The PDK used here is IHP SG13G2 with a modified .lib file: the timing, capacitance and power values were changed, while the .lef, .gds and wire RC files are unchanged. All results below are for the modified .lib, and differ from what the original PDK gives.

File: src/rtl/seg7_hex_encoder.sv
// seg7_hex_encoder
//   Recovers the 4-bit hex code from a sensed 7-segment glyph. Segment lines
//   are debounced with a stability counter, matched against the 16 standard
//   hex glyphs, and each newly stable glyph is emitted once on a valid/ready
//   handshake. Stable, non-blank patterns that are not hex glyphs raise a
//   one-cycle error pulse.
//
// Ports
//   clk        rising-edge clock
//   rst        asynchronous, active-high reset
//   seg_in     segment lines {g,f,e,d,c,b,a}, bit0 = a, 1 = lit
//   out_ready  downstream accepts the nibble
//   out_valid  nibble valid (held until accepted)
//   nibble     decoded hex value
//   err        one-cycle pulse on a stable illegal pattern
//   glyph_cnt  count of accepted nibble transfers, wraps 255 -> 0
module seg7_hex_encoder #(
    parameter int unsigned STABLE_CYCLES = 4,
    parameter int unsigned CNT_W         = 8
) (
    input  logic       clk,
    input  logic       rst,
    input  logic [6:0] seg_in,
    input  logic       out_ready,
    output logic       out_valid,
    output logic [3:0] nibble,
    output logic       err,
    output logic [7:0] glyph_cnt
);

    localparam int unsigned SEG_W  = 7;
    localparam int unsigned NIB_W  = 4;
    localparam int unsigned GCNT_W = 8;

    localparam logic [CNT_W-1:0]  STABLE_MAX = CNT_W'(STABLE_CYCLES);
    localparam logic [SEG_W-1:0]  PAT_BLANK  = 7'h00;

    typedef enum logic [1:0] {
        ST_SCAN = 2'd0,
        ST_HOLD = 2'd1,
        ST_DONE = 2'd2
    } state_t;

    // Glyph lookup: returns {legal, code}; blank and unknown patterns are not legal.
    function automatic logic [NIB_W:0] glyph_decode(input logic [SEG_W-1:0] pat);
        logic [NIB_W:0] res;
        res = {1'b0, 4'h0};
        case (pat)
            7'h3F:   res = {1'b1, 4'h0};
            7'h06:   res = {1'b1, 4'h1};
            7'h5B:   res = {1'b1, 4'h2};
            7'h4F:   res = {1'b1, 4'h3};
            7'h66:   res = {1'b1, 4'h4};
            7'h6D:   res = {1'b1, 4'h5};
            7'h7D:   res = {1'b1, 4'h6};
            7'h07:   res = {1'b1, 4'h7};
            7'h7F:   res = {1'b1, 4'h8};
            7'h6F:   res = {1'b1, 4'h9};
            7'h77:   res = {1'b1, 4'hA};
            7'h7C:   res = {1'b1, 4'hB};
            7'h39:   res = {1'b1, 4'hC};
            7'h5E:   res = {1'b1, 4'hD};
            7'h79:   res = {1'b1, 4'hE};
            7'h71:   res = {1'b1, 4'hF};
            default: res = {1'b0, 4'h0};
        endcase
        return res;
    endfunction

    // Registered state
    state_t              state;
    logic [SEG_W-1:0]    seg_q;
    logic [CNT_W-1:0]    cnt;
    logic [SEG_W-1:0]    last_pat;

    // Next-state values
    state_t              state_n;
    logic [SEG_W-1:0]    last_pat_n;
    logic [CNT_W-1:0]    cnt_n;
    logic                out_valid_n;
    logic [NIB_W-1:0]    nibble_n;
    logic                err_n;
    logic [GCNT_W-1:0]   glyph_cnt_n;

    // Pattern classification of the debounced sample
    logic                stable_c;
    logic                blank_c;
    logic                legal_c;
    logic [NIB_W-1:0]    code_c;

    assign stable_c          = (cnt == STABLE_MAX);
    assign blank_c           = (seg_q == PAT_BLANK);
    assign {legal_c, code_c} = glyph_decode(seg_q);

    // Stability counter: restart on any change, saturate once stable.
    always_comb begin
        cnt_n = cnt;
        if (seg_in != seg_q) begin
            cnt_n = '0;
        end else if (cnt != STABLE_MAX) begin
            cnt_n = cnt + CNT_W'(1);
        end
    end

    // Next-state and output logic.
    always_comb begin
        state_n     = state;
        last_pat_n  = last_pat;
        out_valid_n = out_valid;
        nibble_n    = nibble;
        err_n       = 1'b0;
        glyph_cnt_n = glyph_cnt;

        case (state)
            ST_SCAN: begin
                if (stable_c) begin
                    if (blank_c) begin
                        last_pat_n = PAT_BLANK;
                    end else if (legal_c) begin
                        state_n     = ST_HOLD;
                        nibble_n    = code_c;
                        out_valid_n = 1'b1;
                        last_pat_n  = seg_q;
                    end else begin
                        state_n    = ST_DONE;
                        err_n      = 1'b1;
                        last_pat_n = seg_q;
                    end
                end
            end

            // Nibble frozen until the downstream side takes it.
            ST_HOLD: begin
                if (out_valid && out_ready) begin
                    out_valid_n = 1'b0;
                    glyph_cnt_n = glyph_cnt + GCNT_W'(1);
                    state_n     = ST_DONE;
                end
            end

            // Wait for a different stable pattern so a held glyph emits only once.
            ST_DONE: begin
                if (stable_c && (seg_q != last_pat)) begin
                    state_n = ST_SCAN;
                end
            end

            default: begin
                state_n     = ST_SCAN;
                out_valid_n = 1'b0;
            end
        endcase
    end

    // State and output registers.
    always_ff @(posedge clk or posedge rst) begin
        if (rst) begin
            state     <= ST_SCAN;
            seg_q     <= '0;
            cnt       <= '0;
            last_pat  <= '0;
            out_valid <= 1'b0;
            nibble    <= '0;
            err       <= 1'b0;
            glyph_cnt <= '0;
        end else begin
            state     <= state_n;
            seg_q     <= seg_in;
            cnt       <= cnt_n;
            last_pat  <= last_pat_n;
            out_valid <= out_valid_n;
            nibble    <= nibble_n;
            err       <= err_n;
            glyph_cnt <= glyph_cnt_n;
        end
    end

endmodule

File: config.mk
export PLATFORM = ihp-sg13g2
export DESIGN_NAME = seg7_hex_encoder
export DESIGN_NICKNAME = d
export VERILOG_FILES = /design/src/rtl/seg7_hex_encoder.sv
export SDC_FILE = /design/constraint.sdc
export NUM_CORES = 1
export LEC_CHECK = 0
export ABC_AREA = 1
export CAP_MARGIN = 20
export CORE_MARGIN = 35
export CORE_UTILIZATION = 55
export CTS_CLUSTER_SIZE = 6
export DETAILED_ROUTE_END_ITERATION = 8
export DONT_BUFFER_PORTS = 1
export GPL_TIMING_DRIVEN = 0
export LIB_FILES = /design/modified/sg13g2_stdcell_typ_1p20V_25C.lib
export PLACE_DENSITY_LB_ADDON = 0.08
export SLEW_MARGIN = 20
export SYNTH_ARGS = -nofsm -noshare
export SYNTH_HDL_FRONTEND = slang
export SYNTH_SLANG_ARGS = --single-unit
File: constraint.sdc
create_clock -name clk -period 1.3 [get_ports clk]
set_input_delay 0.13 -clock clk [delete_from_list [all_inputs] [get_ports clk]]
set_output_delay 0.13 -clock clk [all_outputs]
set_load 0.005 [all_outputs]
File: ihp-sg13g2_excerpts/config.mk
# Excerpt of ihp-sg13g2/config.mk
# A value set with ?= is a default, which the design's own settings replace.
export DONT_USE_CELLS += \
sg13g2_lgcp_1 \
sg13g2_sighold \
sg13g2_slgcp_1 \
sg13g2_dfrbp_2
export CORE_MARGIN ?= 17.5
export PLACE_DENSITY ?= 0.65
export MIN_ROUTING_LAYER    ?= Metal2
export MAX_ROUTING_LAYER    ?= Metal5
File: ihp-sg13g2_excerpts/tech.lef
# Excerpt of ihp-sg13g2/lef/sg13g2_tech.lef
LAYER Metal2
  TYPE ROUTING ;
  DIRECTION VERTICAL ;
  PITCH 0.48 ;
  WIDTH 0.20 ;
END Metal2
LAYER Metal3
  TYPE ROUTING ;
  DIRECTION HORIZONTAL ;
  PITCH 0.42 ;
  WIDTH 0.20 ;
END Metal3
LAYER Metal4
  TYPE ROUTING ;
  DIRECTION VERTICAL ;
  PITCH 0.48 ;
  WIDTH 0.20 ;
END Metal4
LAYER Metal5
  TYPE ROUTING ;
  DIRECTION HORIZONTAL ;
  PITCH 0.42 ;
  WIDTH 0.20 ;
END Metal5
# Excerpt of ihp-sg13g2/lef/sg13g2_stdcell.lef
SITE CoreSite
  CLASS CORE ;
  SIZE 0.48 BY 3.78 ;
END CoreSite
File: ihp-sg13g2_excerpts/setRC.tcl
# Excerpt of ihp-sg13g2/setRC.tcl
# Resistance in kohm and capacitance in pF, per um of wire. Final timing uses extracted values instead.
set_layer_rc -layer Metal2 -resistance 2.53519E-03 -capacitance 1.69121E-04
set_layer_rc -layer Metal3 -resistance 1.54329E-03 -capacitance 1.82832E-04
set_layer_rc -layer Metal4 -resistance 6.31424E-04 -capacitance 1.66454E-04
set_layer_rc -layer Metal5 -resistance 6.84051E-04 -capacitance 8.57431E-05
set_wire_rc -signal -resistance 2.07259E-03 -capacitance 1.73072E-04
set_wire_rc -clock -resistance 2.48603E-03 -capacitance 1.44812E-04
File: ihp-sg13g2_excerpts/modified/cells.lib
/* modified .lib: these are not the original PDK's values */
/* An excerpt, not the whole library; the values are the modified ones that the flow read. Cells:
   for some kinds of gate, the type with the most total area after synthesis (run 1). It also covers
   part of the worst setup path after layout (run 1). Some of that path's arcs have their delay
   table, with only the index points near the path's slews and loads. The other tables are samples,
   cut to their first index points. Other cells, attributes and tables are omitted. */
/* /design/modified/sg13g2_stdcell_typ_1p20V_25C.lib (modified) */
library (sg13g2_stdcell_typ_1p20V_25C) {
  delay_model : table_lookup;
  capacitive_load_unit (1,pf);
  leakage_power_unit : "1pW";
  time_unit : "1ns";
  voltage_unit : "1V";
  nom_voltage : 1.2;
  power_lut_template (POWER_7x7ds1) {
    variable_1 : input_transition_time;
    variable_2 : total_output_net_capacitance;
  }
  lu_table_template (TIMING_DELAY_7x7ds1) {
    variable_1 : input_net_transition;
    variable_2 : total_output_net_capacitance;
  }
  power_lut_template (passive_POWER_7x1ds1) {
    variable_1 : input_transition_time;
  }
  cell (sg13g2_a21oi_1) {
    area : 9.072;
    cell_leakage_power : 130.504;
    pin (Y) {
      direction : "output";
      function : "!((A1*A2)+B1)";
      max_capacitance : 0.3;
      timing () {
        related_pin : "A1";
        timing_sense : negative_unate;
        timing_type : combinational;
        cell_rise (TIMING_DELAY_7x7ds1) {
          index_1 ("0.0186, 0.0966");
          index_2 ("0.001, 0.0234");
          values ( \
            "0.0464411, 0.176916", \
            "0.0719213, 0.20905" \
          );
        }
      }
    }
    pin (A1) {
      direction : "input";
      capacitance : 0.00452088;
    }
    pin (A2) {
      direction : "input";
      capacitance : 0.00457424;
    }
    pin (B1) {
      direction : "input";
      capacitance : 0.00431743;
    }
  }
  cell (sg13g2_and3_1) {
    area : 12.7008;
    cell_leakage_power : 211.193;
    pin (X) {
      direction : "output";
      function : "(A*B*C)";
      max_capacitance : 0.3;
      timing () {
        related_pin : "A";
        timing_sense : positive_unate;
        timing_type : combinational;
        cell_rise (TIMING_DELAY_7x7ds1) {
          index_1 ("0.0186, 0.0966");
          index_2 ("0.001, 0.0234");
          values ( \
            "0.0764153, 0.140682", \
            "0.103445, 0.168145" \
          );
        }
      }
    }
    pin (A) {
      direction : "input";
      capacitance : 0.00284001;
    }
    pin (B) {
      direction : "input";
      capacitance : 0.00281614;
    }
    pin (C) {
      direction : "input";
      capacitance : 0.00282518;
    }
  }
  cell (sg13g2_buf_1) {
    area : 7.2576;
    cell_leakage_power : 169.888;
    pin (X) {
      direction : "output";
      function : "A";
      max_capacitance : 0.3;
    }
    pin (A) {
      direction : "input";
      capacitance : 0.00323665;
    }
  }
  cell (sg13g2_buf_8) {
    area : 23.5872;
    pin (X) {
      direction : "output";
      function : "A";
      max_capacitance : 2.4;
      timing () {
        related_pin : "A";
        timing_sense : positive_unate;
        timing_type : combinational;
        cell_fall (TIMING_DELAY_7x7ds1) {
          index_1 ("0.0186, 0.0966, 0.174");
          index_2 ("0.001, 0.1872");
          values ( \
            "0.0516935, 0.105439", \
            "0.0821624, 0.1369", \
            "0.102448, 0.15896" \
          );
        }
      }
    }
    pin (A) {
      direction : "input";
      capacitance : 0.0122491;
    }
  }
  cell (sg13g2_dfrbpq_1) {
    area : 48.9888;
    cell_leakage_power : 837.246;
    pin (Q) {
      direction : "output";
      function : "IQ";
      max_capacitance : 0.3;
    }
    pin (CLK) {
      direction : "input";
      capacitance : 0.00401604;
      internal_power () {
        rise_power (passive_POWER_7x1ds1) {
          index_1 ("0.0186, 0.0966");
          values ( \
            "0.00927931, 0.00895482" \
          );
        }
      }
    }
    pin (D) {
      direction : "input";
      capacitance : 0.00205845;
    }
    pin (RESET_B) {
      direction : "input";
      capacitance : 0.00737566;
    }
    ff (IQ,IQN) {
      clear : "RESET_B'";
      clocked_on : "CLK";
      next_state : "D";
    }
  }
  cell (sg13g2_dfrbpq_2) {
    area : 50.8032;
    pin (Q) {
      direction : "output";
      function : "IQ";
      max_capacitance : 0.6;
      timing () {
        related_pin : "CLK";
        timing_sense : non_unate;
        timing_type : rising_edge;
        cell_rise (TIMING_DELAY_7x7ds1) {
          index_1 ("0.0186, 0.0966, 0.174");
          index_2 ("0.001, 0.0468, 0.078");
          values ( \
            "0.170829, 0.24403, 0.28846", \
            "0.209129, 0.282321, 0.326717", \
            "0.235329, 0.308505, 0.35286" \
          );
        }
      }
    }
    pin (CLK) {
      direction : "input";
      capacitance : 0.00402964;
    }
    pin (D) {
      direction : "input";
      capacitance : 0.00206376;
    }
    pin (RESET_B) {
      direction : "input";
      capacitance : 0.00743954;
    }
    ff (IQ,IQN) {
      clear : "RESET_B'";
      clocked_on : "CLK";
      next_state : "D";
    }
  }
  cell (sg13g2_inv_1) {
    area : 5.4432;
    cell_leakage_power : 78.124;
    pin (Y) {
      direction : "output";
      function : "!(A)";
      max_capacitance : 0.3;
    }
    pin (A) {
      direction : "input";
      capacitance : 0.0031542;
    }
  }
  cell (sg13g2_inv_2) {
    area : 7.2576;
    pin (Y) {
      direction : "output";
      function : "!(A)";
      max_capacitance : 0.6;
      timing () {
        related_pin : "A";
        timing_sense : negative_unate;
        timing_type : combinational;
        cell_fall (TIMING_DELAY_7x7ds1) {
          index_1 ("0.0186, 0.0966, 0.174");
          index_2 ("0.001, 0.0468");
          values ( \
            "0.0133232, 0.0551835", \
            "0.0263479, 0.0902817", \
            "0.0330809, 0.116416" \
          );
        }
      }
    }
    pin (A) {
      direction : "input";
      capacitance : 0.00624237;
    }
  }
  cell (sg13g2_nand2_1) {
    area : 7.2576;
    cell_leakage_power : 102.369;
    pin (Y) {
      direction : "output";
      function : "!(A*B)";
      max_capacitance : 0.3;
      internal_power () {
        related_pin : "B";
        rise_power (POWER_7x7ds1) {
          index_1 ("0.0186, 0.0966");
          index_2 ("0.001, 0.0234");
          values ( \
            "0.00132352, 0.00142363", \
            "0.00122002, 0.00133127" \
          );
        }
      }
    }
    pin (A) {
      direction : "input";
      capacitance : 0.00305909;
    }
    pin (B) {
      direction : "input";
      capacitance : 0.00315681;
    }
  }
  cell (sg13g2_nand2_2) {
    area : 10.8864;
    pin (Y) {
      direction : "output";
      function : "!(A*B)";
      max_capacitance : 0.6;
      timing () {
        related_pin : "A";
        timing_sense : negative_unate;
        timing_type : combinational;
        cell_fall (TIMING_DELAY_7x7ds1) {
          index_1 ("0.0186, 0.0966, 0.174");
          index_2 ("0.001, 0.0468, 0.078");
          values ( \
            "0.0299797, 0.138766, 0.210584", \
            "0.0525573, 0.183476, 0.256166", \
            "0.0652962, 0.22231, 0.29946" \
          );
        }
      }
    }
    pin (A) {
      direction : "input";
      capacitance : 0.00592712;
    }
    pin (B) {
      direction : "input";
      capacitance : 0.00605592;
    }
  }
  cell (sg13g2_nor2_1) {
    area : 7.2576;
    cell_leakage_power : 164.189;
    pin (Y) {
      direction : "output";
      function : "!(A+B)";
      max_capacitance : 0.3;
      timing () {
        related_pin : "B";
        timing_sense : negative_unate;
        timing_type : combinational;
        cell_fall (TIMING_DELAY_7x7ds1) {
          index_1 ("0.0186, 0.0966");
          index_2 ("0.001, 0.0234, 0.039");
          values ( \
            "0.0247907, 0.0833269, 0.122278", \
            "0.048812, 0.135353, 0.177626" \
          );
        }
      }
    }
    pin (A) {
      direction : "input";
      capacitance : 0.00422655;
    }
    pin (B) {
      direction : "input";
      capacitance : 0.00405749;
    }
  }
  cell (sg13g2_o21ai_1) {
    area : 9.072;
    cell_leakage_power : 144.37;
    pin (Y) {
      direction : "output";
      function : "!((A1+A2)*B1)";
      max_capacitance : 0.3;
      timing () {
        related_pin : "A1";
        timing_sense : negative_unate;
        timing_type : combinational;
        cell_rise (TIMING_DELAY_7x7ds1) {
          index_1 ("0.0186, 0.0966, 0.174");
          index_2 ("0.001, 0.0234, 0.039");
          values ( \
            "0.0735256, 0.24599, 0.364082", \
            "0.104883, 0.281635, 0.400039", \
            "0.125272, 0.312142, 0.430979" \
          );
        }
      }
    }
    pin (A1) {
      direction : "input";
      capacitance : 0.00509104;
    }
    pin (A2) {
      direction : "input";
      capacitance : 0.00504431;
    }
    pin (B1) {
      direction : "input";
      capacitance : 0.00484654;
    }
  }
  cell (sg13g2_or2_1) {
    area : 9.072;
    pin (X) {
      direction : "output";
      function : "(A+B)";
      max_capacitance : 0.3;
      timing () {
        related_pin : "B";
        timing_sense : positive_unate;
        timing_type : combinational;
        cell_fall (TIMING_DELAY_7x7ds1) {
          index_1 ("0.0186, 0.0966");
          index_2 ("0.001, 0.0234");
          values ( \
            "0.0619317, 0.108572", \
            "0.0849434, 0.132207" \
          );
        }
      }
    }
    pin (A) {
      direction : "input";
      capacitance : 0.00316;
    }
    pin (B) {
      direction : "input";
      capacitance : 0.00294031;
    }
  }
  cell (sg13g2_or3_1) {
    area : 12.7008;
    cell_leakage_power : 204.831;
    pin (X) {
      direction : "output";
      function : "(A+B+C)";
      max_capacitance : 0.3;
    }
    pin (A) {
      direction : "input";
      capacitance : 0.00332061;
    }
    pin (B) {
      direction : "input";
      capacitance : 0.00323537;
    }
    pin (C) {
      direction : "input";
      capacitance : 0.00307594;
    }
  }
  cell (sg13g2_xnor2_1) {
    area : 14.5152;
    cell_leakage_power : 196.715;
    pin (Y) {
      direction : "output";
      function : "!(A^B)";
      max_capacitance : 0.3;
      timing () {
        related_pin : "A";
        timing_sense : non_unate;
        timing_type : combinational;
        cell_rise (TIMING_DELAY_7x7ds1) {
          index_1 ("0.0186, 0.0966, 0.174");
          index_2 ("0.001, 0.0234");
          values ( \
            "0.0451488, 0.154724", \
            "0.0680084, 0.181424", \
            "0.0822092, 0.204485" \
          );
        }
      }
      internal_power () {
        related_pin : "B";
        rise_power (POWER_7x7ds1) {
          index_1 ("0.0186, 0.0966");
          index_2 ("0.001, 0.0234, 0.039");
          values ( \
            "0.0047728, 0.00475296, 0.00464468", \
            "0.00457048, 0.00466507, 0.00464209" \
          );
        }
      }
    }
    pin (A) {
      direction : "input";
      capacitance : 0.00809538;
    }
    pin (B) {
      direction : "input";
      capacitance : 0.00732717;
    }
  }
}
The following results are with the modified .lib, not the original.
Use of the excerpt's cells after synthesis (run 1)
{"lib_cell": "dfrbpq_1", "count": 38, "area_um2": 1861.6}
{"lib_cell": "nand2_1", "count": 62, "area_um2": 450.0}
{"lib_cell": "xnor2_1", "count": 14, "area_um2": 203.2}
{"lib_cell": "nor2_1", "count": 23, "area_um2": 166.9}
{"lib_cell": "inv_1", "count": 25, "area_um2": 136.1}
{"lib_cell": "o21ai_1", "count": 11, "area_um2": 99.8}
{"lib_cell": "nand2_2", "count": 7, "area_um2": 76.2}
{"lib_cell": "or3_1", "count": 4, "area_um2": 50.8}
{"lib_cell": "a21oi_1", "count": 4, "area_um2": 36.3}
{"lib_cell": "or2_1", "count": 4, "area_um2": 36.3}
{"lib_cell": "and3_1", "count": 2, "area_um2": 25.4}
{"lib_cell": "inv_2", "count": 2, "area_um2": 14.5}
{"lib_cell": "buf_1", "count": 1, "area_um2": 7.3}
{"lib_cell": "other types (12)", "count": 46, "area_um2": 500.8}
{"lib_cell": "all cells", "count": 243, "area_um2": 3665.1}

Slew, load and delay along the final worst setup path (run 1)
Loads are pin plus wire capacitance. Wire resistance can move a delay away from a plain table lookup.
{"block": "layout_launch", "kind": "reg-to-reg", "launch_clock_arrival_ns": 0.1961}
{"lib_cell": "dfrbpq_2", "arc": "CLK to Q", "edge_in_out": "rise to rise", "input_wire_delay_ns": 0.0000, "input_transition_ns": 0.0356, "fanout": 6, "load_cap_pF": 0.0418, "arc_delay_ns": 0.2438, "t_out_ns": 0.4399}
{"lib_cell": "inv_2", "arc": "A to Y", "edge_in_out": "rise to fall", "input_wire_delay_ns": 0.0008, "input_transition_ns": 0.0965, "fanout": 3, "load_cap_pF": 0.0142, "arc_delay_ns": 0.0446, "t_out_ns": 0.4853}
{"lib_cell": "nand2_1", "arc": "A to Y", "edge_in_out": "fall to rise", "input_wire_delay_ns": 0.0001, "input_transition_ns": 0.0308, "fanout": 2, "load_cap_pF": 0.0168, "arc_delay_ns": 0.0792, "t_out_ns": 0.5647}
{"lib_cell": "nor2_1", "arc": "B to Y", "edge_in_out": "rise to fall", "input_wire_delay_ns": 0.0001, "input_transition_ns": 0.0937, "fanout": 2, "load_cap_pF": 0.0096, "arc_delay_ns": 0.0806, "t_out_ns": 0.6454}
{"lib_cell": "nand2_1", "arc": "A to Y", "edge_in_out": "fall to rise", "input_wire_delay_ns": 0.0000, "input_transition_ns": 0.0558, "fanout": 1, "load_cap_pF": 0.0083, "arc_delay_ns": 0.0616, "t_out_ns": 0.7071}
{"lib_cell": "nand2_2", "arc": "B to Y", "edge_in_out": "rise to fall", "input_wire_delay_ns": 0.0001, "input_transition_ns": 0.0525, "fanout": 2, "load_cap_pF": 0.0083, "arc_delay_ns": 0.0656, "t_out_ns": 0.7728}
{"lib_cell": "or2_1", "arc": "B to X", "edge_in_out": "fall to fall", "input_wire_delay_ns": 0.0000, "input_transition_ns": 0.0433, "fanout": 1, "load_cap_pF": 0.0062, "arc_delay_ns": 0.0801, "t_out_ns": 0.8529}
{"lib_cell": "nor2_1", "arc": "A to Y", "edge_in_out": "fall to rise", "input_wire_delay_ns": 0.0001, "input_transition_ns": 0.0262, "fanout": 1, "load_cap_pF": 0.0072, "arc_delay_ns": 0.0909, "t_out_ns": 0.9439}
{"lib_cell": "nand2_2", "arc": "A to Y", "edge_in_out": "rise to fall", "input_wire_delay_ns": 0.0000, "input_transition_ns": 0.1002, "fanout": 4, "load_cap_pF": 0.0277, "arc_delay_ns": 0.1299, "t_out_ns": 1.0739}
{"lib_cell": "buf_8", "arc": "A to X", "edge_in_out": "fall to fall", "input_wire_delay_ns": 0.0004, "input_transition_ns": 0.1111, "fanout": 4, "load_cap_pF": 0.0202, "arc_delay_ns": 0.0916, "t_out_ns": 1.1658}
{"lib_cell": "nand2_1", "arc": "A to Y", "edge_in_out": "fall to rise", "input_wire_delay_ns": 0.0004, "input_transition_ns": 0.0215, "fanout": 1, "load_cap_pF": 0.0042, "arc_delay_ns": 0.0352, "t_out_ns": 1.2015}
{"lib_cell": "nand2_1", "arc": "A to Y", "edge_in_out": "rise to fall", "input_wire_delay_ns": 0.0000, "input_transition_ns": 0.0387, "fanout": 1, "load_cap_pF": 0.0045, "arc_delay_ns": 0.0557, "t_out_ns": 1.2572}
{"lib_cell": "nand2_1", "arc": "A to Y", "edge_in_out": "fall to rise", "input_wire_delay_ns": 0.0001, "input_transition_ns": 0.0435, "fanout": 1, "load_cap_pF": 0.0024, "arc_delay_ns": 0.0367, "t_out_ns": 1.2940}
{"block": "layout_capture", "arrival_time_ns": 1.2940, "required_time_ns": 1.3792, "setup_slack_ns": 0.0852}

The following results are with the modified .lib, not the original.
==> results of run 1 <==
## power breakdown
part | internal (mW) | switching (mW) | total (mW)
registers | 1.32 | 0.0142 | 1.34
clock network | 0.159 | 0.326 | 0.486
logic | 0.0327 | 0.0690 | 0.102
total | 1.51 | 0.409 | 1.92
## path summary, 6_finish.rpt
path,cells past startpoint,endpoint,slack [ns],start
min reg2reg,1,glyph_cnt[7],0.30,glyph_cnt[7]
max reg2reg,12,state[1],0.09,seg_q[3]
min,3,state[0],0.21,out_ready
max in group asynchronous,4,last_pat[6],0.52,rst
min in group asynchronous,2,seg_q[1],0.23,rst
max,12,state[1],0.09,seg_q[3]
## per-layer routing
layer   GRT usage  vias up  part of all wire
Metal1          -      896                 -
Metal2     0.0727      692              0.50
Metal3     0.0649       18              0.49
Metal4          0        0             0.014
Metal5          0        -                 0
## flip-flops by register name, summed over array words and instances (netlist names)
register   cells
seg_q          7
glyph_cnt      8
err            1
nibble         4
cnt            8
last_pat       7
state          2
out_valid      1
## cell usage in the layout, fill, tap and decap left out
cell | synthesis | final
nand2_1 | 62 | 56
dfrbpq_1 | 38 | 31
buf_1 | 1 | 30
inv_1 | 25 | 25
nor2_1 | 23 | 20
nand3_1 | 15 | 15
xnor2_1 | 14 | 14
nand2_2 | 7 | 13
o21ai_1 | 11 | 11
buf_4 | 0 | 9
nor2_2 | 5 | 8
xor2_1 | 8 | 8
dlygate4sd3_1 | 0 | 7
dfrbpq_2 | 0 | 7
nor3_1 | 4 | 4
or3_1 | 4 | 4
or2_1 | 4 | 4
a21oi_1 | 4 | 4
nor2b_1 | 4 | 4
buf_2 | 0 | 3
inv_2 | 2 | 2
nand2b_1 | 2 | 2
and3_1 | 2 | 2
and2_1 | 2 | 2
nand3b_1 | 2 | 2
buf_8 | 0 | 2
and3_2 | 1 | 1
nor4_2 | 1 | 1
and4_1 | 1 | 1
nand4_1 | 1 | 1
## cell families after synthesis
kind of cell / after synthesis / share of synthesized area
xor gates and xnor gates: 22 / 0.0871
DFF: 38 / 0.508
and+or+nand+nor: 140 / 0.325
buffers and inverters: 28 / 0.0431
AOI/OAI and AO/OA: 15 / 0.0371
## final cells by class
class,count,area [µm²],share of cell area
Inverter,27,151,0.0355
Sequential cell,38,1870,0.442
Timing Repair Buffer,39,381,0.0899
Buffer,1,7.26,0.00171
Multi-Input combinational cell,177,1680,0.396
Clock buffer,11,149,0.0351
## timing repair
item                                    in CTS  in global routing
setup buffers                                1                 25
endpoints found under the setup margin       5                 12
endpoints found under the hold margin        7                  0
hold buffers                                 7                  0
resized for setup                            4                 14
gates cloned                                 0                  0
pin swaps                                    1                 12
## stage by stage
stage,instance area [µm²],utilization
after CTS,3990,0.651
after global placement,3670,0.598
final,4240,0.691
after global routing,4240,0.691
after floorplan,3670,-
after detailed placement,3720,0.606
## critical path, delay by kind of cell (launching register included)
family | cells | cell delay [ns]
DFF | 1 | 0.24
and+or+nand+nor | 10 | 0.73
buffers and inverters | 2 | 0.13
==> results.tsv, run 1 <==
stage	metric	value	unit
timing	headroom to the max-slew limit	0.868	
timing	Final Hold Vio Count	0	
clock_tree	Root Buffer	buf_4	
cells_and_area	Inserted Diodes	0	
yosys	post-synth top area share	0.508	
clock_tree	worst skew pair latency	0.20	ns
drt	Metal4 WL	81	µm
yosys	Most used DFF post-synth	dfrbpq_1	
setup_path	crit path cell chain	inv_2, nand2_1, nor2_1, nand2_1, nand2_2, or2_1, nor2_1, nand2_2, buf_8, nand2_1, nand2_1, nand2_1	
place	placed wire-length estimate	4540	µm
timing	Setup WS post-layout	0.0852	ns
power_and_ir_drop	P_leak	216	nW
floorplan	die height	152	µm
yosys	Post-Synthesis Cells	243	
floorplan	I/O pin count	24	
global_routing	GRT Overall Usage	0.0343	
yosys	synth top area cells	dfrbpq_1 51%, nand2_1 12%, xnor2_1 5.5%	
drt	WL Metal3	2930	µm
floorplan	cell row count	20	
yosys	Unique masters post-synth	25	
clock_tree	CTS tree	built	
min_path	Worst Hold Class	input pin to flip-flop	
drt	final WL	6000	µm
floorplan	DIE WIDTH	152	µm
timing	Tmin final	1.21	ns
drt	Routed Antenna Nets	0	
timing	fmax	0.823	GHz
setup_path	critical path data required time	1.38	ns
power_and_ir_drop	Power Total	1.92	mW
floorplan	Core ar.	6130	µm²
setup_path	Critical Path Max Stage Delay	0.24	ns
cells_and_area	Nets	303	
clock_tree	clock sink count	38	
setup_path	Critical Path Start Type	flip-flop	
drt	DR DRC count	0	
setup_path	CP Capture Type	flip-flop	
setup_path	cell repeated most along the worst path	nand2_1	
drt	Metal2 Wirelength	2990	µm
global_routing	vias in the first global route	1608	
power_and_ir_drop	pwr dens	454	nW/µm²
timing	actual slew at the worst max-slew pin	0.332	ns
yosys	Post-synth top cells	62 x nand2_1, 38 x dfrbpq_1, 25 x inv_1	
clock_tree	Longest Clk Path Bufs	2	
place	pre-CTS setup slack	-0.00434	ns
job	max cap viols	0	
cells_and_area	share of post-route cells with drive strength above 1	0.157	
timing	Setup-failing EPs final	0	
global_routing	first-pass GRT wire length	9150	µm
power_and_ir_drop	VDD IR-drop max	0.00418	V
floorplan	die area	23000	µm²
place	port buffer count	0	
global_routing	GR Overflow Total	0	
cells_and_area	synthesis-to-finish area growth	15.7	%
global_routing	initial antenna violation count	0	
cells_and_area	filler cell count	306	
yosys	post-synth top area cell	dfrbpq_1	
yosys	synthesized area	3670	µm²
setup_path	slowest CP cell	dfrbpq_2	
timing	Fin Hold WS	0.210	ns
drt	Detailed Route Iter0 Violations	62	
timing	max-slew violation count	0	
setup_path	Setup Crit Path Kind	flip-flop to flip-flop	
drt	Vias	1606	
setup_path	arrival time at the worst endpoint	1.29	ns
timing	Setup Skew	0.00480	ns
clock_tree	htree depth	3	
global_routing	largest net degree at the start of global routing	9	
yosys	synthesized flop and latch total	38	
clock_tree	clock slew at reported path FFs	0.04	ns
timing	fin crit share	0.934	
timing	setup tns final	0	ns
floorplan	Initial Util	0.598	
yosys	sequential share of the synthesized area	0.508	
drt	drt first pass iters	4	
clock_tree	CTS Buf Count	9	
setup_path	Critical Path Fanout Max	6	
place	dpl cells	250	
yosys	Syn Area/Cell	15.1	µm²
outcome	outcome	complete, no violations	
place	GP Congestion	0.497	
timing	max-fanout violation count	0	
drt	DR WL/cell	20.5	µm
drt	Via density	5.48	
floorplan	Tap Cells	0	
yosys	Syn. warnings	1	
yosys	count leader, synth	nand2_1	
yosys	Syn Nets	253	
cells_and_area	non-filler cells, final	293	
(Power assumes the default switching activity.)
==> run 2, diff against run 1 <==
--- a/config.mk
+++ b/config.mk
@@ -8,7 +8,7 @@
 export ABC_AREA = 1
 export CAP_MARGIN = 20
 export CORE_MARGIN = 35
-export CORE_UTILIZATION = 55
+export CORE_UTILIZATION = 35
 export CTS_CLUSTER_SIZE = 6
 export DETAILED_ROUTE_END_ITERATION = 8
 export DONT_BUFFER_PORTS = 1
The following results are with the modified .lib, not the original.
==> run 2 against run 1 <==
- clock-buffer cell count did not move
- hold slack got worse by 0.020 ns
- first-iteration DRC count fell by 8.1%
- via count rose by 0.37%
- sequential cell count did not move
- global-route usage fell by 0.32 points
- highest routed layer unchanged
- setup slack got worse by 0.016 ns
- clock skew rose by 0.0031 ns
- sequential power barely moved
- wire length rose by 8.4%
- critical path depth fell by 1
- largest power group unchanged
==> results.tsv, run 2 (synthesis results as in run 1) <==
stage	metric	value	unit	change
timing	actual slew at the worst max-slew pin	0.336	ns	was 0.332 ns
timing	headroom to the max-slew limit	0.866		was 0.868
cells_and_area	Nets	304		was 303
timing	max-fanout violation count	0		unchanged
floorplan	die area	29700	µm²	was 23000 µm²
clock_tree	CTS Buf Count	9		unchanged
setup_path	CP Capture Type	flip-flop		unchanged
place	dpl cells	251		was 250
floorplan	Tap Cells	0		unchanged
setup_path	Critical Path Fanout Max	8		was 6
drt	Detailed Route Iter0 Violations	57		was 62
timing	Final Hold Vio Count	0		unchanged
drt	final WL	6500	µm	was 6000 µm
global_routing	initial antenna violation count	0		unchanged
cells_and_area	most frequent cells in the layout	57 x nand2_1, 31 x dfrbpq_1, 28 x buf_1		was 56 x nand2_1, 31 x dfrbpq_1, 30 x buf_1
drt	drt first pass iters	4		unchanged
floorplan	Initial Util	0.365		was 0.598
floorplan	cell row count	26		was 20
floorplan	I/O pin count	24		unchanged
cells_and_area	commonest non-fill, non-tap cell in the layout	nand2_1		unchanged
global_routing	GR Overflow Total	0		unchanged
clock_tree	Root Buffer	buf_4		unchanged
drt	Via density	5.48		about the same
cells_and_area	filler cell count	648		was 306
timing	Setup-failing EPs final	0		unchanged
setup_path	critical path data required time	1.38	ns	about the same
cells_and_area	synthesis-to-finish area growth	15.4	%	was 15.7%
timing	Setup Skew	0.00789	ns	was 0.00480 ns
cells_and_area	post-route cell area	4230	µm²	was 4240 µm²
clock_tree	htree depth	3		unchanged
global_routing	largest net degree at the start of global routing	9		unchanged
clock_tree	Longest Clk Path Bufs	2		unchanged
timing	Tmin final	1.23	ns	was 1.21 ns
setup_path	arrival time at the worst endpoint	1.31	ns	was 1.29 ns
power_and_ir_drop	Power Total	1.94	mW	was 1.92 mW
min_path	Worst Hold Class	input pin to async pin		was input pin to flip-flop
job	max cap viols	0		unchanged
floorplan	Core ar.	10000	µm²	was 6130 µm²
timing	fin crit share	0.947		was 0.934
cells_and_area	biggest regs	cnt: 8 flops, glyph_cnt: 8 flops		unchanged
cells_and_area	non-filler cells, final	294		was 293
drt	Vias	1612		was 1606
timing	max-slew violation count	0		unchanged
clock_tree	clock sink count	38		unchanged
setup_path	reg-to-reg slack, setup	0.07	ns	was 0.09 ns
setup_path	Setup Crit Path Kind	flip-flop to flip-flop		unchanged
setup_path	Critical Path Start Type	flip-flop		unchanged
timing	RSZ-0062 raised after global routing	yes		
cells_and_area	share of post-route cells with drive strength above 1	0.167		was 0.157
power_and_ir_drop	pwr dens	458	nW/µm²	was 454 nW/µm²
place	placed wire-length estimate	4900	µm	was 4540 µm
global_routing	first-pass GRT wire length	10100	µm	was 9150 µm
place	GP Congestion	0.486		was 0.497
place	port buffer count	0		unchanged
global_routing	GRT Overall Usage	0.0311		was 0.0343
drt	Routed Antenna Nets	0		unchanged
global_routing	vias in the first global route	1672		was 1608
power_and_ir_drop	P_leak	588	nW	was 216 nW
outcome	outcome	complete, no violations		unchanged
cells_and_area	Inserted Diodes	0		unchanged
clock_tree	worst skew pair latency	0.20	ns	about the same
timing	Fin Hold WS	0.190	ns	was 0.210 ns
place	placed inst area	3720	µm²	about the same
clock_tree	CTS tree	built		unchanged
power_and_ir_drop	VDD IR-drop max	0.00580	V	was 0.00418 V
floorplan	DIE WIDTH	172	µm	was 152 µm
clock_tree	clock slew at reported path FFs	0.04	ns	about the same
floorplan	die height	172	µm	was 152 µm
drt	DR DRC count	0		unchanged
drt	DR WL/cell	22.1	µm	was 20.5 µm
timing	fmax	0.812	GHz	was 0.823 GHz
[run 2: changes by cell type in the layout (fill, tap and decap cells not counted)]
cell,delta
buf_8,-2
nand2_1,+1
buf_2,+4
buf_4,+1
nand2_2,-1
nor2_1,-1
buf_1,-2
nor2_2,+1
[run 2: metrics by stage]
| step | TNS, ns | util | setup WS, ns |
|---|---|---|---|
| after floorplan | 0 | - | 0.166 |
| after detailed placement | -0.174 | 0.371 | -0.0419 |
| after global placement | -1.86 | 0.365 | -0.0611 |
| after global routing | -0.0347 | 0.421 | -0.0265 |
| final | 0 | 0.421 | 0.0690 |
| after CTS | 0 | 0.400 | 0.0145 |
[run 2: routing by layer]
metal / wire length [µm] / up-vias / global-route usage
Metal1: - / 899 / -
Metal2: 3280 / 707 / 0.0680
Metal3: 3210 / 6 / 0.0574
Metal4: 9 / 0 / 0
Metal5: 0 / - / 0
[run 2: layout make-up]
cell class              instances  area (µm²)  share of cell area
multi-input cells             177        1680               0.397
repair buffers                 40         370              0.0875
plain buffers                   1        7.26             0.00172
clock buffers                  11         149              0.0352
flip-flops and latches         38        1870               0.443
inverters                      27         151              0.0356
[run 2: worst max-delay path, stage by stage, from the launching register on]
cell and delay (ns):
dfrbpq_2 0.22, buf_2 0.10, inv_1 0.04, and3_2 0.08, nand2_1 0.06, nand3_1 0.17, nor2_2 0.12, nand2_2 0.08
buf_4 0.08, nand2_2 0.05, nand2_1 0.07, nand2_1 0.04
[run 2: path summary, 6_finish.rpt]
check / from / end / depth (start not counted)
max: seg_q[5] / nibble[0] / 11
min: rst / seg_q[1] / 2
max in group asynchronous: rst / seg_q[6] / 4
min reg2reg: glyph_cnt[7] / glyph_cnt[7] / 1
max reg2reg: seg_q[5] / nibble[0] / 11
min in group clk: out_ready / state[0] / 3
[run 2: where the power goes]
part | internal [mW] | switching, mW
registers | 1.32 | 0.0147
logic | 0.0300 | 0.0683
clock network | 0.159 | 0.343
total | 1.51 | 0.426
[run 2: timing repair]
| action | CTS | global route |
|---|---|---|
| endpoints found under the setup margin | 5 | 14 |
| pin swaps | 1 | 11 |
| endpoints found under the hold margin | 7 | 0 |
| setup buffers | 2 | 23 |
| hold buffers | 7 | 0 |
| resized for setup | 5 | 12 |
==> run 3, diff against run 2 <==
--- a/config.mk
+++ b/config.mk
@@ -6,8 +6,8 @@
 export NUM_CORES = 1
 export LEC_CHECK = 0
 export ABC_AREA = 1
-export CAP_MARGIN = 20
-export CORE_MARGIN = 35
+export CORE_ASPECT_RATIO = 0.8
+export CORE_MARGIN = 20
 export CORE_UTILIZATION = 35
 export CTS_CLUSTER_SIZE = 6
 export DETAILED_ROUTE_END_ITERATION = 8
The following results are with the modified .lib, not the original.
==> run 3 against run 2 <==
- sequential share of layout area increased by 0.21 points
- setup slack improved by 0.037 ns
- fmax increased by 3.1%
- sequential power about the same
- final cell count decreased by 1.0%
- non-clock buffer count decreased by 3
- via count decreased by 1.8%
- die area decreased by 32%
- first-iteration DRC count decreased by 42%
- hold slack improved by 0.0088 ns
- total power about the same
- critical endpoint is now state[1]
- highest routed layer unchanged
==> results.tsv, run 3 (synthesis results as in run 1) <==
stage	metric	value	unit	change
outcome	outcome	complete, no violations		unchanged
cells_and_area	most frequent cells in the layout	55 x nand2_1, 31 x dfrbpq_1, 26 x buf_1		was 57 x nand2_1, 31 x dfrbpq_1, 28 x buf_1
power_and_ir_drop	Power Total	1.94	mW	about the same
place	placed wire-length estimate	4420	µm	was 4900 µm
floorplan	die area	20300	µm²	was 29700 µm²
global_routing	first-pass GRT wire length	9690	µm	was 10100 µm
clock_tree	clock slew at reported path FFs	0.04	ns	about the same
place	dpl cells	250		was 251
setup_path	FF-to-FF path depth	12		was 11
setup_path	cell repeated most along the worst path	nand2_1		unchanged
cells_and_area	Nets	301		was 304
power_and_ir_drop	P_leak	585	nW	was 588 nW
cells_and_area	Seq. cell area	1870	µm²	unchanged
min_path	Worst Hold Class	input pin to async pin		unchanged
power_and_ir_drop	pwr dens	461	nW/µm²	was 458 nW/µm²
setup_path	Critical Path Start Type	flip-flop		unchanged
setup_path	critical path data required time	1.38	ns	about the same
floorplan	I/O pin count	24		unchanged
timing	Final Hold Vio Count	0		unchanged
place	GP Congestion	0.477		was 0.486
timing	Setup-failing EPs final	0		unchanged
setup_path	arrival time at the worst endpoint	1.28	ns	was 1.31 ns
cells_and_area	commonest non-fill, non-tap cell in the layout	nand2_1		unchanged
cells_and_area	Inserted Diodes	0		unchanged
floorplan	DIE WIDTH	154	µm	was 172 µm
floorplan	Tap Cells	0		unchanged
drt	Via density	5.44		was 5.48
cells_and_area	biggest regs	cnt: 8 flops, glyph_cnt: 8 flops		unchanged
timing	max-fanout violation count	0		unchanged
floorplan	cell row count	23		was 26
clock_tree	worst skew pair latency	0.20	ns	about the same
setup_path	Critical Path Max Stage Delay	0.22	ns	about the same
drt	DR DRC count	0		unchanged
clock_tree	CTS tree	built		unchanged
clock_tree	htree depth	3		unchanged
clock_tree	clock sink count	38		unchanged
drt	Routed Antenna Nets	0		unchanged
cells_and_area	share of post-route cells with drive strength above 1	0.168		was 0.167
setup_path	Setup Crit Path Kind	flip-flop to flip-flop		unchanged
clock_tree	CTS Buf Count	9		unchanged
job	max cap viols	0		unchanged
cells_and_area	filler cell count	623		was 648
clock_tree	Longest Clk Path Bufs	2		unchanged
setup_path	crit path cell chain	buf_1, inv_1, and3_2, nand2_1, nand3_1, buf_2, nor2_2, nand2_2, buf_4, nand2_1, nand2_1, nand2_1		was buf_2, inv_1, and3_2, nand2_1, nand3_1, nor2_2, nand2_2, buf_4, nand2_2, nand2_1, nand2_1
global_routing	GR Overflow Total	0		unchanged
drt	final WL	6080	µm	was 6500 µm
drt	drt first pass iters	4		unchanged
cells_and_area	non-filler cells, final	291		was 294
timing	actual slew at the worst max-slew pin	0.337	ns	was 0.336 ns
timing	Fin Hold WS	0.198	ns	was 0.190 ns
timing	fmax	0.837	GHz	was 0.812 GHz
setup_path	Critical Path Fanout Max	5		was 8
place	port buffer count	0		unchanged
cells_and_area	synthesis-to-finish area growth	14.9	%	was 15.4%
drt	DR WL/cell	20.9	µm	was 22.1 µm
timing	headroom to the max-slew limit	0.866		about the same
power_and_ir_drop	VDD IR-drop max	0.0118	V	was 0.00580 V
global_routing	initial antenna violation count	0		unchanged
timing	Setup Skew	0.00538	ns	was 0.00789 ns
clock_tree	Root Buffer	buf_4		unchanged
global_routing	largest net degree at the start of global routing	9		unchanged
drt	Vias	1583		was 1612
setup_path	slowest CP cell	dfrbpq_2		unchanged
global_routing	GRT Overall Usage	0.0429		was 0.0311
timing	Tmin final	1.19	ns	was 1.23 ns
drt	Detailed Route Iter0 Violations	33		was 57
timing	fin crit share	0.919		was 0.947
timing	max-slew violation count	0		unchanged
floorplan	Initial Util	0.369		was 0.365
floorplan	die height	132	µm	was 172 µm
setup_path	CP Capture Type	flip-flop		unchanged
floorplan	Core ar.	9930	µm²	was 10000 µm²
global_routing	vias in the first global route	1717		was 1672
cells_and_area	Multi-input gate area	1680	µm²	about the same
==> run 3: per-stage QoR <==
stage	TNS (ns)	cell area [µm²]	utilization	setup WS, ns
final	0	4210	0.424	0.106
after detailed placement	-0.170	3720	0.374	-0.0460
after global placement	-1.04	3670	0.369	-0.0683
after floorplan	0	3670	-	0.166
after global routing	-0.0506	4210	0.424	-0.0164
after CTS	0	4020	0.404	0.00743
==> run 3: power breakdown <==
part / switching, mW / internal [mW]
clock network: 0.344 / 0.159
registers: 0.0139 / 1.32
logic: 0.0688 / 0.0304
total: 0.427 / 1.51
==> run 3: area by class of cell <==
class | count | share of cell area
flip-flops and latches | 38 | 0.445
repair buffers | 37 | 0.0823
inverters | 27 | 0.0358
plain buffers | 1 | 0.00172
multi-input cells | 177 | 0.400
clock buffers | 11 | 0.0353
==> run 3: critical path: cells and delay by family, from the launching register on <==
| family | cells | cell delay (ns) |
|---|---|---|
| AND/OR/NAND/NOR | 8 | 0.56 |
| buffers and inverters | 4 | 0.31 |
| flip-flops | 1 | 0.22 |
==> run 3: final timing paths <==
path                                   start            to  slack, ns
min in group clk                   out_ready      state[0]       0.20
worst min register to register  glyph_cnt[7]  glyph_cnt[7]       0.30
worst max-delay path                seg_q[5]      state[1]       0.11
worst max register to register      seg_q[5]      state[1]       0.11
worst min-delay path                     rst      seg_q[1]       0.20
max in group asynchronous                rst      seg_q[2]       0.55
==> run 3: what timing repair did <==
| item | 4_1_cts | 5_1_grt |
|---|---|---|
| setup buffers | 3 | 20 |
| endpoints found under the hold margin | 7 | 0 |
| setup endpoints to repair | 6 | 13 |
| hold buffers | 7 | 0 |
| pin swaps | 2 | 11 |
| resized for setup | 4 | 14 |
==> run 3: routing by layer <==
metal | share of wire | wire length [µm] | global-route usage | vias to the layer above
Metal3 | 0.52 | 3170 | 0.0847 | 6
Metal5 | 0 | 0 | 0 | -
Metal4 | 0.0016 | 10 | 0 | 0
Metal1 | - | - | - | 887
Metal2 | 0.48 | 2890 | 0.0868 | 690
